==> src/rtl/param_event_counter.sv <==
// param_event_counter
//   Parametrised up/down event counter. It has a programmable terminal value
//   (MAX_COUNT), wrap or saturate behaviour at the bounds, a parallel load, and
//   a target compare with a sticky "reached" flag.
//
// Ports:
//   clk       rising-edge clock
//   RST       synchronous, active-high reset (overrides load and en)
//   en        count enable, one step per cycle
//   up_dn     1 = up, 0 = down
//   load      parallel load strobe (beats en)
//   load_val  load value, clamped to MAX_COUNT
//   target    compare value for match/hit
//   clr_hit   clears sticky hit (a same-cycle match wins)
//   count     registered count
//   tc        pulse: count stepped onto MAX_COUNT (up) or 0 (down)
//   wrap      pulse: count wrapped at a bound (SATURATE=0)
//   sat       pulse: step blocked at a bound (SATURATE=1)
//   match     pulse: a step or load produced count == target
//   hit       sticky match flag
//
// Optional: define PARAM_EVENT_COUNTER_ASSERT_EN to compile in concurrent
// assertions and a cover property.
module param_event_counter #(
  parameter int unsigned WIDTH     = 4,
  parameter int unsigned MAX_COUNT = 9,
  parameter bit          SATURATE  = 1'b0
) (
  input  logic             clk,
  input  logic             RST,
  input  logic             en,
  input  logic             up_dn,
  input  logic             load,
  input  logic [WIDTH-1:0] load_val,
  input  logic [WIDTH-1:0] target,
  input  logic             clr_hit,
  output logic [WIDTH-1:0] count,
  output logic             tc,
  output logic             wrap,
  output logic             sat,
  output logic             match,
  output logic             hit
);

  localparam logic [WIDTH-1:0] MaxVal = WIDTH'(MAX_COUNT);
  localparam logic [WIDTH-1:0] One    = WIDTH'(1);

  logic [WIDTH-1:0] count_d, count_q;
  logic             tc_d, tc_q;
  logic             wrap_d, wrap_q;
  logic             sat_d, sat_q;
  logic             match_d, match_q;
  logic             hit_d, hit_q;
  // Set when this cycle writes a new value into the counter (load or
  // unblocked step); only then may match fire.
  logic             moved;

  always_comb begin
    count_d = count_q;
    tc_d    = 1'b0;
    wrap_d  = 1'b0;
    sat_d   = 1'b0;
    moved   = 1'b0;

    if (load) begin
      count_d = (load_val > MaxVal) ? MaxVal : load_val;
      moved   = 1'b1;
    end else if (en) begin
      if (up_dn) begin
        if (count_q < MaxVal) begin
          count_d = count_q + One;
          tc_d    = (count_d == MaxVal);
          moved   = 1'b1;
        end else if (SATURATE) begin
          sat_d = 1'b1;
        end else begin
          count_d = '0;
          wrap_d  = 1'b1;
          moved   = 1'b1;
        end
      end else begin
        if (count_q != '0) begin
          count_d = count_q - One;
          tc_d    = (count_d == '0);
          moved   = 1'b1;
        end else if (SATURATE) begin
          sat_d = 1'b1;
        end else begin
          count_d = MaxVal;
          wrap_d  = 1'b1;
          moved   = 1'b1;
        end
      end
    end

    // count_d never exceeds MaxVal, so an out-of-range target cannot match.
    match_d = moved && (count_d == target);
    hit_d   = match_d | (hit_q & ~clr_hit);
  end

  always_ff @(posedge clk) begin
    if (RST) begin
      count_q <= '0;
      tc_q    <= 1'b0;
      wrap_q  <= 1'b0;
      sat_q   <= 1'b0;
      match_q <= 1'b0;
      hit_q   <= 1'b0;
    end else begin
      count_q <= count_d;
      tc_q    <= tc_d;
      wrap_q  <= wrap_d;
      sat_q   <= sat_d;
      match_q <= match_d;
      hit_q   <= hit_d;
    end
  end

  assign count = count_q;
  assign tc    = tc_q;
  assign wrap  = wrap_q;
  assign sat   = sat_q;
  assign match = match_q;
  assign hit   = hit_q;

`ifdef PARAM_EVENT_COUNTER_ASSERT_EN
  a_count_range: assert property (@(posedge clk) disable iff (RST) count_q <= MaxVal)
    else $display("a_count_range failed: count=%0d", count_q);

  a_reset: assert property (@(posedge clk) RST |=> (count_q == '0 && !hit_q))
    else $display("a_reset failed: count=%0d", count_q);

  a_step_up: assert property (@(posedge clk) disable iff (RST)
      (en && !load && up_dn && count_q < MaxVal) |=> count_q == $past(count_q) + One)
    else $display("a_step_up failed: count=%0d", count_q);

  // Each tc/wrap/sat pulse must be backed by a step sampled the cycle before;
  // a flag cannot linger on its own.
  a_pulse: assert property (@(posedge clk) disable iff (RST)
      (tc_q || wrap_q || sat_q) |-> $past(en && !load))
    else $display("a_pulse failed: count=%0d", count_q);

  c_target: cover property (@(posedge clk) disable iff (RST) en && match_q)
    $display("c_target reached: count=%0d", count_q);
`endif

endmodule

==> config.mk <==
export PLATFORM = ihp-sg13g2
export DESIGN_NAME = param_event_counter
export DESIGN_NICKNAME = d
export VERILOG_FILES = /design/src/rtl/param_event_counter.sv
export SDC_FILE = /design/constraint.sdc
export NUM_CORES = 1
export LEC_CHECK = 0
export ABC_AREA = 0
export BUFFER_PORTS_ARGS = -buffer_cell sg13g2_buf_2
export CORE_AREA = 18 18 81 84
export CTS_CLUSTER_SIZE = 5
export DETAILED_ROUTE_END_ITERATION = 10
export DIE_AREA = 0 0 99 102
export GPL_ROUTABILITY_DRIVEN = 0
export PLACE_DENSITY = 0.53
export SETUP_SLACK_MARGIN = 0.05
export SYNTH_ARGS = -nofsm -noshare
export SYNTH_HDL_FRONTEND = slang
export SYNTH_SLANG_ARGS = --single-unit
==> constraint.sdc <==
create_clock -name clk -period 1 [get_ports clk]
set_input_delay 0.05 -clock clk [delete_from_list [all_inputs] [get_ports clk]]
set_output_delay 0.05 -clock clk [all_outputs]
set_load 0.05 [all_outputs]
Word level (Yosys, flattened, before mapping). Cells that the tools add are included.

Add/subtract/negate cells: 2. Magnitude comparators: 2. Equality and inequality tests: 2. Muxes and demuxes: 14. Bitwise logic cells: 4. Reduce and logical (&&, ||, !) cells: 4.

Operators with widths (count): $mux W4 (6); $mux W1 (8); $add A4 B1 Y4 const B (1); $eq A4 B4 Y1 (1); $eq A4 B4 Y1 const B (1); $gt A4 B4 Y1 const B (1); $logic_not A4 Y1 (1); $lt A4 B4 Y1 const B (1); $reduce_bool A4 Y1 (1); $sub A4 B1 Y4 const B (1); $reduce_or A3 Y1 (1); $not A1 Y1 (2); $and A1 B1 Y1 (1); $logic_and A1 B1 Y1 (1); $or A1 B1 Y1 (1).

Bits in registers: 8. Input port bits: 14. Output and inout bits: 9.

Longest topological paths before layout. Gate-level depths: netlist of run 1.

Depth in word-level cells: 8. Mapped depth: 7. Mapped depth without buffers: 6.

Worst setup path before layout of run 1. Ideal clock, no wire load.

Kind: register -> register. Start point: register count_q[3] (netlist: count[3]). End point: register hit_q (netlist: hit). Library setup time: 128 ps. Arrival: 1132 ps. Data required time: 872 ps. Slack: -260 ps. Stages on the path, launching flop included: 7. Clock period less this slack: 1260 ps. Path through: dfrbpq_1 or2_2 a22oi_1 a221oi_1 or3_1 nand4_1 o21ai_1.

Word-level cells in the longest chain between the ends: 8. Elaborated cells between the ends (all ways): 12.

Ends and longest elaborated chain: start, declared (RTL line 48) `logic [WIDTH-1:0] count_d, count_q;`; start signal, assigned (RTL line 110) `count_q <= count_d;`; $sub A4 B1 Y4, or another cell as far along (RTL line 83) `count_d = count_q - One;`; $mux W4 (on tied branches) (RTL line 82, 70); $mux W4 (RTL line 69) `if (up_dn) begin`; $mux W4 (*) (RTL line 68) `end else if (en) begin`; $mux W4 (*) (RTL line 65) `if (load) begin`; $eq A4 B4 Y1 (*) (RTL line 97) `match_d = moved && (count_d == target);`; $logic_and A1 B1 Y1 (*) (RTL line 97); $or A1 B1 Y1 (*) (RTL line 98) `hit_d = match_d | (hit_q & ~clr_hit);`; end signal, assigned (RTL line 115) `hit_q <= hit_d;`; end, declared (RTL line 53) `logic hit_d, hit_q;`.

Mark *: on every way between the ends. The rest lies on a longest branch, timed or not. A chain may end at the register's enable or synchronous reset.

Final worst setup path of run 1.
Start point: register count_q[1] (netlist: count[1]). End point: register hit_q (netlist: hit).

The elaborated chain is that of the path after synthesis.

==> implementation parameters, run 1 <==
Parameter                              Value

Run status
  Result of the run ... complete, but fails checks
  Violations in the final reports ... setup timing

Routing
  Number of routed nets with antenna violations ... 0
  Iteration-0 DRC count of the detailed router ... 69
  Total number of vias ... 804
  Routed wire per std cell ... around 20 um
  Via count normalized by instance count ... 5.32
  Drc violations ... 0
  Length of the first detailed-routing pass in iterations ... 4
  Wire length reported by the detailed router ... 2.97 mm

Logic synthesis
  Synth cell types ... 28
  Average footprint of a synthesized cell ... 12.5 um^2
  Synth top area share ... 0.321
  Part of the Yosys area used for sequential elements ... 0.321
  Top post-synthesis cells by area ... sg13g2_dfrbpq_1, sg13g2_nor2_1, sg13g2_o21ai_1
  Gate count after technology mapping ... 98
  Number of warnings printed during yosys synthesis ... 1
  Summed instance area of the synthesized netlist ... 1220 um^2
  Number of register bits inferred by synthesis ... 8
  Leading area contributor after synthesis ... sg13g2_dfrbpq_1

Clocking
  Max Buffers Root-to-Sink ... 2
  Number of clock sinks ... 8
  Reg clk slew, reported paths ... 0.04 ns
  Level count of the clock H-tree ... 1
  Clock insertion delay at the later pin of the skew report ... roughly 0.16 ns
  Clock tree from TritonCTS ... done
  Cts hold-fix bufs ... 0
  Number of CTS-inserted buffers ... 3
  Clock Root Buffer ... sg13g2_buf_2

Final layout
  Share of final-layout standard cells stronger than drive strength 1 ... 0.272
  Final core area utilization ... 0.416
  Net total in the final layout ... 167
  Design Area, Final ... about 1700 um^2
  Most frequent cells in the layout ... sg13g2_buf_2, sg13g2_buf_1, sg13g2_nor2_1
  N_diodes ... 0
  Signed area change from the synthesized netlist to the final layout ... 36.6%
  Most common cell after layout, fill and taps aside ... sg13g2_buf_2

Critical path
  Critical path cell sequence ... buf_2 -> and2_1 -> a21oi_1 -> o21ai_1 -> mux2_1 -> o21ai_1 -> o21ai_1
  Cell seen most often among critical-path stages ... sg13g2_o21ai_1
  Peak fanout along the critical path ... 6
  Data required time of the worst path ... between 1 and 1.5 ns
  Cell family contributing the most delay on the critical path ... compound AO/OA/AOI/OAI gates
  Critical Path Sink Type ... flop
  Endpoint of the worst register-to-register path ... hit$_SDFF_PP0_
  Buffers and inverters on the worst path ... 1
  Length in cells of the worst reg-to-reg path ... 7
  Data arrival at the endpoint of the critical path ... 1.22 ns
  Slowest stage delay, CP ... 0.23 ns
  Startpoint type of the worst setup path ... flop
  Crit path kind ... flop to flop
  Master of the slowest instance on the critical path ... sg13g2_dfrbpq_2
  Register-to-Register Setup Slack ... -0.19 ns
  Reg2Reg Launch Point ... count[1]$_SDFF_PP0_

Place
  Count of port buffers added during placement ... 21
  Final HPWL from detailed placement ... 2.48 mm
  Instance area at placement ... around 1600 um^2

Die
  Number of core rows ... 17
  Number of I/O pins ... 23
  Inserted tap cell count ... 0
  Starting Density ... 0.305
  Core Footprint ... approximately 4000 um^2
  Die Y ... ~100 um
  Area of the die ... roughly 10000 um^2
  Die X ... 99 um

Global routing
  Via count of the first global-routing pass ... ~830
  Total global routing overflow ... 0
  Initial antenna violation count ... 0
  Overall routing resource usage ... 0.0432
  Pin count of the biggest net entering global routing ... 9
  Global-route wire length before repair ... between 4 and 5 mm

Worst hold path
  Hold WC Path Type ... input pin to flop
  Min-Delay Startpoint ... clr_hit
  Cells on Worst Hold Path ... 4
  Worst min-delay path endpoint ... hit$_SDFF_PP0_

Power
  Pwr dens ... roughly 500 nW/um^2
  Peak supply drop ... 3300 uV
  Leak pwr ... 150 nW

STA
  Tcrit/Tclk final ... 1.19
  Worst hold slack after final layout ... 0.0897 ns
  Setup WS post-layout ... -0.185 ns
  Final Slew Violations ... 0
  RSZ-0062 raised after global routing ... yes
  Worst slew pin tran ... 0.204 ns
  Worst clock skew on the final layout ... 0.0144 ns
  Max-fanout violation count ... 0
  Aggregate negative setup slack ... -0.393 ns
  Hold Vio Cnt, Final ... 0
  Slew headroom ... 0.919
  Final setup violation count ... 4
  Max Clock Freq ... 844 MHz
  Period minus WS final ... ~1.2 ns

Flow run
  Max-cap viol count ... 0
-- kinds of logic (layout without fill, tap and decap cells) --
logic type | after synthesis | after routing | share of synthesized area
AO/OA/AOI/OAI | 28 | 28 | 0.233
XOR/XNOR | 1 | 1 | 0.0119
buffers and inverters | 13 | 59 | 0.0847
flip-flops | 8 | 8 | 0.321
multiplexers | 2 | 2 | 0.0312
other | 2 | 9 | 0.0119
AND/OR/NAND/NOR | 44 | 44 | 0.306
-- per-stage QoR --
step,power (mW),setup slack [ns],std cells
finish,0.820,-0.185,151
detailed placement,0.687,-0.177,145
CTS,0.823,-0.163,149
floorplan,0.607,-0.126,105
global placement,0.684,-0.167,145
global route,0.867,-0.291,151
-- cell usage after synthesis --
cell             instances
sg13g2_a21oi_1           9
sg13g2_a221oi_1          4
sg13g2_a22oi_1           5
sg13g2_and2_1            1
sg13g2_buf_1             2
sg13g2_buf_4             3
sg13g2_dfrbpq_1          8
sg13g2_inv_1             7
sg13g2_inv_2             1
sg13g2_mux2_1            1
sg13g2_mux2_2            1
sg13g2_nand2_1           7
sg13g2_nand2b_1          2
sg13g2_nand3_1           2
sg13g2_nand3b_1          1
sg13g2_nand4_1           1
sg13g2_nor2_1           16
sg13g2_nor2b_1           4
sg13g2_nor2b_2           1
sg13g2_nor3_1            4
sg13g2_nor4_1            1
sg13g2_o21ai_1          10
sg13g2_or2_1             2
sg13g2_or2_2             1
sg13g2_or3_1             1
sg13g2_tiehi             1
sg13g2_tielo             1
sg13g2_xnor2_1           1
-- state kept, by name, indices dropped and copies added, names as in the netlist --
name   count
tc         1
count      4
wrap       1
match      1
hit        1
-- how the worst max path moves through the flow --
stage	startpoint	to	slack (ns)	cells after the start
floorplan	count[1]$_SDFF_PP0_	hit$_SDFF_PP0_	-0.13	7
global placement	count[0]$_SDFF_PP0_	hit$_SDFF_PP0_	-0.17	7
detailed placement	count[3]$_SDFF_PP0_	hit$_SDFF_PP0_	-0.18	7
CTS	count[3]$_SDFF_PP0_	hit$_SDFF_PP0_	-0.16	7
global route	count[3]$_SDFF_PP0_	hit$_SDFF_PP0_	-0.29	6
finish	count[1]$_SDFF_PP0_	hit$_SDFF_PP0_	-0.19	7
-- metal layers --
metal / vias up / routed length (um) / track usage
Metal1: 442 / - / -
Metal2: 356 / 1670 / 0.114
Metal3: 6 / 1250 / 0.0635
Metal4: 0 / 49 / 0
Metal5: - / 0 / 0
-- report_power, final --
group | switching (mW) | internal [mW]
combinational | 0.126 | 0.0954
clock | 0.0751 | 0.0595
sequential | 0.0112 | 0.452
total | 0.213 | 0.607
-- tightest hold or removal path, stage by stage --
cell and delay (ns):
sg13g2_buf_2 0.05, sg13g2_nor2_1 0.03, sg13g2_nand2_1 0.04, sg13g2_o21ai_1 0.04
-- timing repair --
action	in CTS	in global routing
endpoints found under the setup margin	5	6
setup buffers	1	2
pin swaps	3	5
resized for setup	1	0
-- layout make-up --
type	count	area (um^2)
inverters	8	45.4
flip-flops and latches	8	399
clock buffers	3	27.2
tie cells	9	65.3
fillers	278	2340
repair buffers	48	412
multi-input cells	75	719
No activity file was read; power rests on OpenSTA's default activity.
==> run 2, diff against run 1 <==
==> constraint.sdc (replaced) <==
create_clock -name clk -period 1 [get_ports clk]
set_input_delay 0.3 -clock clk [delete_from_list [all_inputs] [get_ports clk]]
set_output_delay 0.3 -clock clk [all_outputs]
set_load 0.05 [all_outputs]
==> run 2 against run 1 <==
Effect of this change:
- the run still ends with setup timing unresolved
- via count rose by 3.6%
- clock skew fell by 0.0098 ns
- die area did not move
- utilization rose by 5.2 points
- register-to-register slack barely moved
- design area rose by 13%
- hold slack improved by 0.20 ns
- highest routed layer unchanged
==> implementation parameters, run 2 (synthesis gave the netlist of run 1 again) <==
Parameter                              Value

Place
  Instance count after placement with tap cells included ... 158 (+9.0%)
  Final HPWL from detailed placement ... 2.36 mm (-5.1%)
  Pre-CTS setup slack ... -0.318 ns (-0.141 ns)
  Count of port buffers added during placement ... 21 (unchanged)
  Instance area at placement ... 1700 um^2 (+5.3%)

Routing
  Iteration-0 DRC count of the detailed router ... 71 (+2.9%)
  Total number of vias ... 833 (+3.6%)
  Wire length on Metal2 ... 1.68 mm (+0.24%)
  Length of the first detailed-routing pass in iterations ... 4 (unchanged)
  Via count normalized by instance count ... 5.02 (-5.8%)
  Drc violations ... 0 (unchanged)
  Routed wire per std cell ... 17.4 um (-12%)
  Wire length reported by the detailed router ... 2.89 mm (-2.8%)
  Metal4 wirelength from detailed routing ... 43 um (-12%)
  Metal3 Routed Length ... 1.17 mm (-6.4%)
  Number of routed nets with antenna violations ... 0 (unchanged)

Final layout
  Signed area change from the synthesized netlist to the final layout ... 53.6%
  Share of final-layout standard cells stronger than drive strength 1 ... 0.247 (-0.0245)
  Final non-filler cell total ... 166 (+9.9%)
  Final core area utilization ... 0.468 (+0.0520)
  Flip-flop count of the largest register, all copies and words added ... 4 (unchanged)
  Net total in the final layout ... 182 (+9.0%)
  Design Area, Final ... 1880 um^2 (+13%)
  Number of fill cells ... 272 (-2.2%)
  Most common cell after layout, fill and taps aside ... sg13g2_buf_1
  N_diodes ... 0 (unchanged)
  Most frequent cells in the layout ... sg13g2_buf_1, sg13g2_buf_2, sg13g2_nor2_1

STA
  Worst slew pin tran ... 0.162 ns (-0.0416 ns)
  Setup WS post-layout ... -0.176 ns (+0.00943 ns)
  Tcrit/Tclk final ... 1.18 (-0.00944)
  Max-fanout violation count ... 0 (unchanged)
  Worst clock skew on the final layout ... 0.00460 ns (-0.00982 ns)
  Final setup violation count ... 4 (unchanged)
  RSZ-0062 raised after global routing ... yes
  Hold Vio Cnt, Final ... 0 (unchanged)
  Aggregate negative setup slack ... -0.472 ns (-0.0789 ns)
  Max Clock Freq ... 851 MHz (+0.80%)
  Final Slew Violations ... 0 (unchanged)
  Worst hold slack after final layout ... 0.292 ns (+0.202 ns)
  Period minus WS final ... 1.18 ns (-0.00944 ns)
  Slew headroom ... 0.935 (+0.0166)

Global routing
  Pin count of the biggest net entering global routing ... 9 (unchanged)
  Initial antenna violation count ... 0 (unchanged)
  Global-route wire length before repair ... 4.78 mm (-2.6%)
  Via count of the first global-routing pass ... 855 (+3.3%)
  Overall routing resource usage ... 0.0419 (-0.00125)
  Total global routing overflow ... 0 (unchanged)

Worst hold path
  Cells on Worst Hold Path ... 2 (-2)
  Hold WC Path Type ... flop to flop
  Min-Delay Startpoint ... hit$_SDFF_PP0_

Die
  Number of core rows ... 17 (unchanged)
  Number of I/O pins ... 23 (unchanged)
  Die Y ... 102 um (unchanged)
  Core Footprint ... 4010 um^2 (unchanged)
  Inserted tap cell count ... 0 (unchanged)
  Starting Density ... 0.305 (unchanged)
  Area of the die ... 10100 um^2 (unchanged)
  Die X ... 99 um (unchanged)

Clocking
  Clock tree from TritonCTS ... done
  Reg clk slew, reported paths ... 0.04 ns (about the same)
  Clock Root Buffer ... sg13g2_buf_2
  Clock insertion delay at the later pin of the skew report ... 0.15 ns (about the same)
  Number of CTS-inserted buffers ... 3 (unchanged)
  Number of clock sinks ... 8 (unchanged)
  Level count of the clock H-tree ... 1 (unchanged)
  Max Buffers Root-to-Sink ... 2 (unchanged)

Critical path
  Endpoint of the worst register-to-register path ... hit$_SDFF_PP0_
  Startpoint type of the worst setup path ... flop
  Peak fanout along the critical path ... 8 (+2)
  Register-to-Register Setup Slack ... -0.18 ns (about the same)
  Reg2Reg Launch Point ... count[1]$_SDFF_PP0_
  Worst setup path start ... count[1]$_SDFF_PP0_
  Critical Path Sink Type ... flop
  Data arrival at the endpoint of the critical path ... 1.21 ns (about the same)
  Length in cells of the worst reg-to-reg path ... 6 (-1)
  Data required time of the worst path ... 1.03 ns (about the same)
  Crit path kind ... flop to flop
  Critical path capture point ... hit$_SDFF_PP0_

Power
  Peak supply drop ... 816 uV (-75%)
  Leak pwr ... 140 nW (-6.8%)
  Pwr dens ... 450 nW/um^2 (-8.4%)
  Post-route total power ... 845 uW (+3.0%)

Run status
  Result of the run ... complete, but fails checks
  Violations in the final reports ... setup timing

Flow run
  Max-cap viol count ... 0 (unchanged)
[run 2: cell count changes in the layout (fill, tap and decap cells not counted)]
cell	delta
sg13g2_buf_1	+17
sg13g2_a21oi_1	-1
sg13g2_buf_8	+4
sg13g2_buf_2	-7
sg13g2_nor2b_2	+1
sg13g2_nor2b_1	-1
sg13g2_buf_16	+1
sg13g2_a21oi_2	+1
[run 2: worst min-delay path by stage]
| stage | endpoint |
|---|---|
| final | hit$_SDFF_PP0_ |
| after CTS | hit$_SDFF_PP0_ |
| after global routing | hit$_SDFF_PP0_ |
| after detailed placement | hit$_SDFF_PP0_ |
| after global placement | hit$_SDFF_PP0_ |
| after floorplan | hit$_SDFF_PP0_ |
[run 2: worst max-delay path: stages, from the launching register on]
cell             delay (ns)
sg13g2_dfrbpq_2        0.24
sg13g2_and2_1          0.14
sg13g2_a21oi_2         0.08
sg13g2_o21ai_1         0.17
sg13g2_mux2_1          0.20
sg13g2_o21ai_1         0.15
sg13g2_o21ai_1         0.08
[run 2: layout make-up]
class / count / area, um^2 / area share
multi-input cells: 75 / 728 / 0.388
repair buffers: 63 / 611 / 0.326
flip-flops and latches: 8 / 399 / 0.213
tie cells: 9 / 65.3 / 0.0348
clock buffers: 3 / 27.2 / 0.0145
inverters: 8 / 45.4 / 0.0242
[run 2: repair_timing]
item | in CTS | in global routing
setup buffers | 3 | 3
hold buffers | 0 | 0
setup endpoints to repair | 7 | 8
resized for setup | 7 | 6
pin swaps | 6 | 5
[run 2: metal layers]
metal   share of wire  vias up  global-route usage
Metal4          0.015        0                   0
Metal3           0.40       12              0.0621
Metal5              0        -                   0
Metal2           0.58      351               0.110
Metal1              -      470                   -
[run 2: where the power goes]
group          total [mW]  switching [mW]  internal [mW]
logic               0.255           0.129          0.125
registers           0.467          0.0139          0.453
clock network       0.123          0.0637         0.0592
==> run 3, diff against run 2 <==
Settings changed: CELL_PAD_IN_SITES_DETAIL_PLACEMENT set to 1, CELL_PAD_IN_SITES_GLOBAL_PLACEMENT set to 2, CORE_AREA 18 18 81 84 to 18 18 87 90, DIE_AREA 0 0 99 102 to 0 0 105 108, PLACE_DENSITY 0.53 to 0.72.
==> run 3 against run 2 <==
Effect of this change:
- the flow still finishes with violations (setup timing)
- maximum frequency fell by 1.4%
- non-clock buffer count rose by 2
- worst setup slack worse by 0.016 ns
- clock-buffer cell count unchanged
- critical path type is now input pin to flop
- design area rose by 2.0%
- global-route usage up 0.39 points
- via count up 3.5%
- utilization shrank 5.8 points
- clock skew is 0.00067 ns lower
- routed wire length is 25% higher
- largest power group unchanged
- critical path depth up 1
==> implementation parameters, run 3 (synthesis gave the netlist of run 1 again) <==
Parameter                              Value

Place
  Instance count after placement with tap cells included ... 156 (-1.3%)
  Final HPWL from detailed placement ... 2.97 mm (+26%)
  Count of port buffers added during placement ... 21 (unchanged)
  Instance area at placement ... 1670 um^2 (-1.5%)

Global routing
  Pin count of the biggest net entering global routing ... 8 (-1)
  Total global routing overflow ... 0 (unchanged)
  Global-route wire length before repair ... 5.90 mm (+24%)
  Initial antenna violation count ... 0 (unchanged)
  Via count of the first global-routing pass ... 928 (+8.5%)
  Overall routing resource usage ... 0.0458 (+0.00387)

Routing
  Iteration-0 DRC count of the detailed router ... 54 (-24%)
  Number of routed nets with antenna violations ... 0 (unchanged)
  Metal4 wirelength from detailed routing ... 43 um (unchanged)
  Wire length reported by the detailed router ... 3.61 mm (+25%)
  Routed wire per std cell ... 21.5 um (+23%)
  Drc violations ... 0 (unchanged)
  Length of the first detailed-routing pass in iterations ... 4 (unchanged)
  Wire length on Metal2 ... 2.08 mm (+24%)
  Total number of vias ... 862 (+3.5%)
  Via count normalized by instance count ... 5.13 (+2.2%)
  Metal3 Routed Length ... 1.49 mm (+28%)

Clocking
  Cts hold-fix bufs ... 0 (unchanged)
  Reg clk slew, reported paths ... 0.05 ns (about the same)
  Clock Root Buffer ... sg13g2_buf_2
  Number of clock sinks ... 8 (unchanged)
  Max Buffers Root-to-Sink ... 2 (unchanged)
  Level count of the clock H-tree ... 1 (unchanged)
  Clock tree from TritonCTS ... done
  Clock insertion delay at the later pin of the skew report ... 0.15 ns (about the same)
  Number of CTS-inserted buffers ... 3 (unchanged)

STA
  Worst clock skew on the final layout ... 0.00392 ns (-0.000674 ns)
  Final setup violation count ... 5 (+1)
  Worst slew pin tran ... 0.221 ns (+0.0587 ns)
  Max Clock Freq ... 839 MHz (-1.4%)
  Hold Vio Cnt, Final ... 0 (unchanged)
  Final Slew Violations ... 0 (unchanged)
  Period minus WS final ... 1.19 ns (+0.0163 ns)
  Tcrit/Tclk final ... 1.19 (+0.0163)
  RSZ-0062 raised after global routing ... yes
  Max-fanout violation count ... 0 (unchanged)
  Setup WS post-layout ... -0.192 ns (-0.0163 ns)
  Slew headroom ... 0.912 (-0.0234)

Final layout
  Sequential cell area ... 399 um^2 (unchanged)
  Signed area change from the synthesized netlist to the final layout ... 56.8%
  Flip-flop count of the largest register, all copies and words added ... 4 (unchanged)
  Final non-filler cell total ... 168 (+1.2%)
  N_diodes ... 0 (unchanged)
  Share of final-layout standard cells stronger than drive strength 1 ... 0.274 (+0.0268)
  Net total in the final layout ... 184 (+1.1%)
  Design Area, Final ... 1910 um^2 (+2.0%)
  Area of combinational cells with multiple inputs ... 737 um^2 (+1.2%)
  Most common cell after layout, fill and taps aside ... sg13g2_buf_1
  Number of fill cells ... 375 (+38%)
  Most frequent cells in the layout ... sg13g2_buf_1, sg13g2_buf_2, sg13g2_nor2_1

Die
  Number of core rows ... 18 (+1)
  Die Y ... 108 um (+5.9%)
  Starting Density ... 0.261 (-0.0431)
  Inserted tap cell count ... 0 (unchanged)
  Number of I/O pins ... 23 (unchanged)
  Area of the die ... 11300 um^2 (+12%)
  Die X ... 105 um (+6.1%)
  Core Footprint ... 4670 um^2 (+16%)

Power
  Peak supply drop ... 1790 uV (+120%)
  Pwr dens ... 453 nW/um^2 (+0.59%)
  Leak pwr ... 165 nW (+18%)

Critical path
  Data arrival at the endpoint of the critical path ... 1.22 ns (about the same)
  Critical path cell sequence ... buf_16 -> nor2b_2 -> a22oi_1 -> a221oi_1 -> or3_1 -> nand4_1 -> o21ai_1
  Startpoint type of the worst setup path ... input pin
  Slowest stage delay, CP ... 0.23 ns (about the same)
  Cell family contributing the most delay on the critical path ... compound AO/OA/AOI/OAI gates
  Buffers and inverters on the worst path ... 1 (+1)
  Master of the slowest instance on the critical path ... sg13g2_a221oi_1
  Crit path kind ... input pin to flop
  Peak fanout along the critical path ... 5 (-3)
  Critical Path Sink Type ... flop
  Data required time of the worst path ... 1.03 ns (about the same)

Worst hold path
  Hold WC Path Type ... flop to flop

Run status
  Result of the run ... complete, but fails checks
  Violations in the final reports ... setup timing

Flow run
  Max-cap viol count ... 0 (unchanged)
run 3: cell type report:
cell class | instances | share of cell area
repair buffers | 65 | 0.335
tie cells | 9 | 0.0341
clock buffers | 3 | 0.0142
multi-input cells | 75 | 0.385
flip-flops and latches | 8 | 0.209
inverters | 8 | 0.0237
run 3: where the power goes:
group	internal, mW	switching, mW
clock network	0.0592	0.0653
logic	0.135	0.141
registers	0.453	0.0130
run 3: worst paths after layout:
path | to | slack [ns] | start | depth (start not counted)
setup reg to reg | hit$_SDFF_PP0_ | -0.19 | count[3]$_SDFF_PP0_ | 6
setup / recovery | hit$_SDFF_PP0_ | -0.19 | up_dn | 7
hold / removal | hit$_SDFF_PP0_ | 0.30 | hit$_SDFF_PP0_ | 2
hold reg to reg | hit$_SDFF_PP0_ | 0.30 | hit$_SDFF_PP0_ | 2
run 3: worst reg2reg max path: stages (launching register included):
cell             delay [ns]
sg13g2_dfrbpq_2        0.23
sg13g2_nor2b_2         0.11
sg13g2_a22oi_1         0.10
sg13g2_a221oi_1        0.23
sg13g2_or3_1           0.16
sg13g2_nand4_1         0.13
sg13g2_o21ai_1         0.11
run 3: metrics by stage:
step / hold WS, ns / util / power (mW) / TNS [ns] / setup slack [ns]
detailed placement: 0.294 / 0.359 / 0.698 / -1.32 / -0.364
global route: 0.335 / 0.410 / 0.916 / -0.970 / -0.290
CTS: 0.308 / 0.404 / 0.865 / -0.395 / -0.177
finish: 0.303 / 0.410 / 0.867 / -0.526 / -0.192
global placement: 0.288 / 0.359 / 0.692 / -1.21 / -0.345
floorplan: 0.404 / - / 0.607 / -0.270 / -0.156
run 3: what timing repair did:
item | in CTS | in global routing
endpoints found under the setup margin | 9 | 10
resized for setup | 13 | 6
gates cloned | 0 | 0
pin swaps | 11 | 10
setup buffers | 9 | 2
run 3: layer usage:
| layer | vias up | part of all wire | GRT usage |
|---|---|---|---|
| Metal1 | 475 | - | - |
| Metal2 | 377 | 0.58 | 0.120 |
| Metal3 | 10 | 0.41 | 0.0684 |
| Metal4 | 0 | 0.012 | 0 |
| Metal5 | - | 0 | 0 |
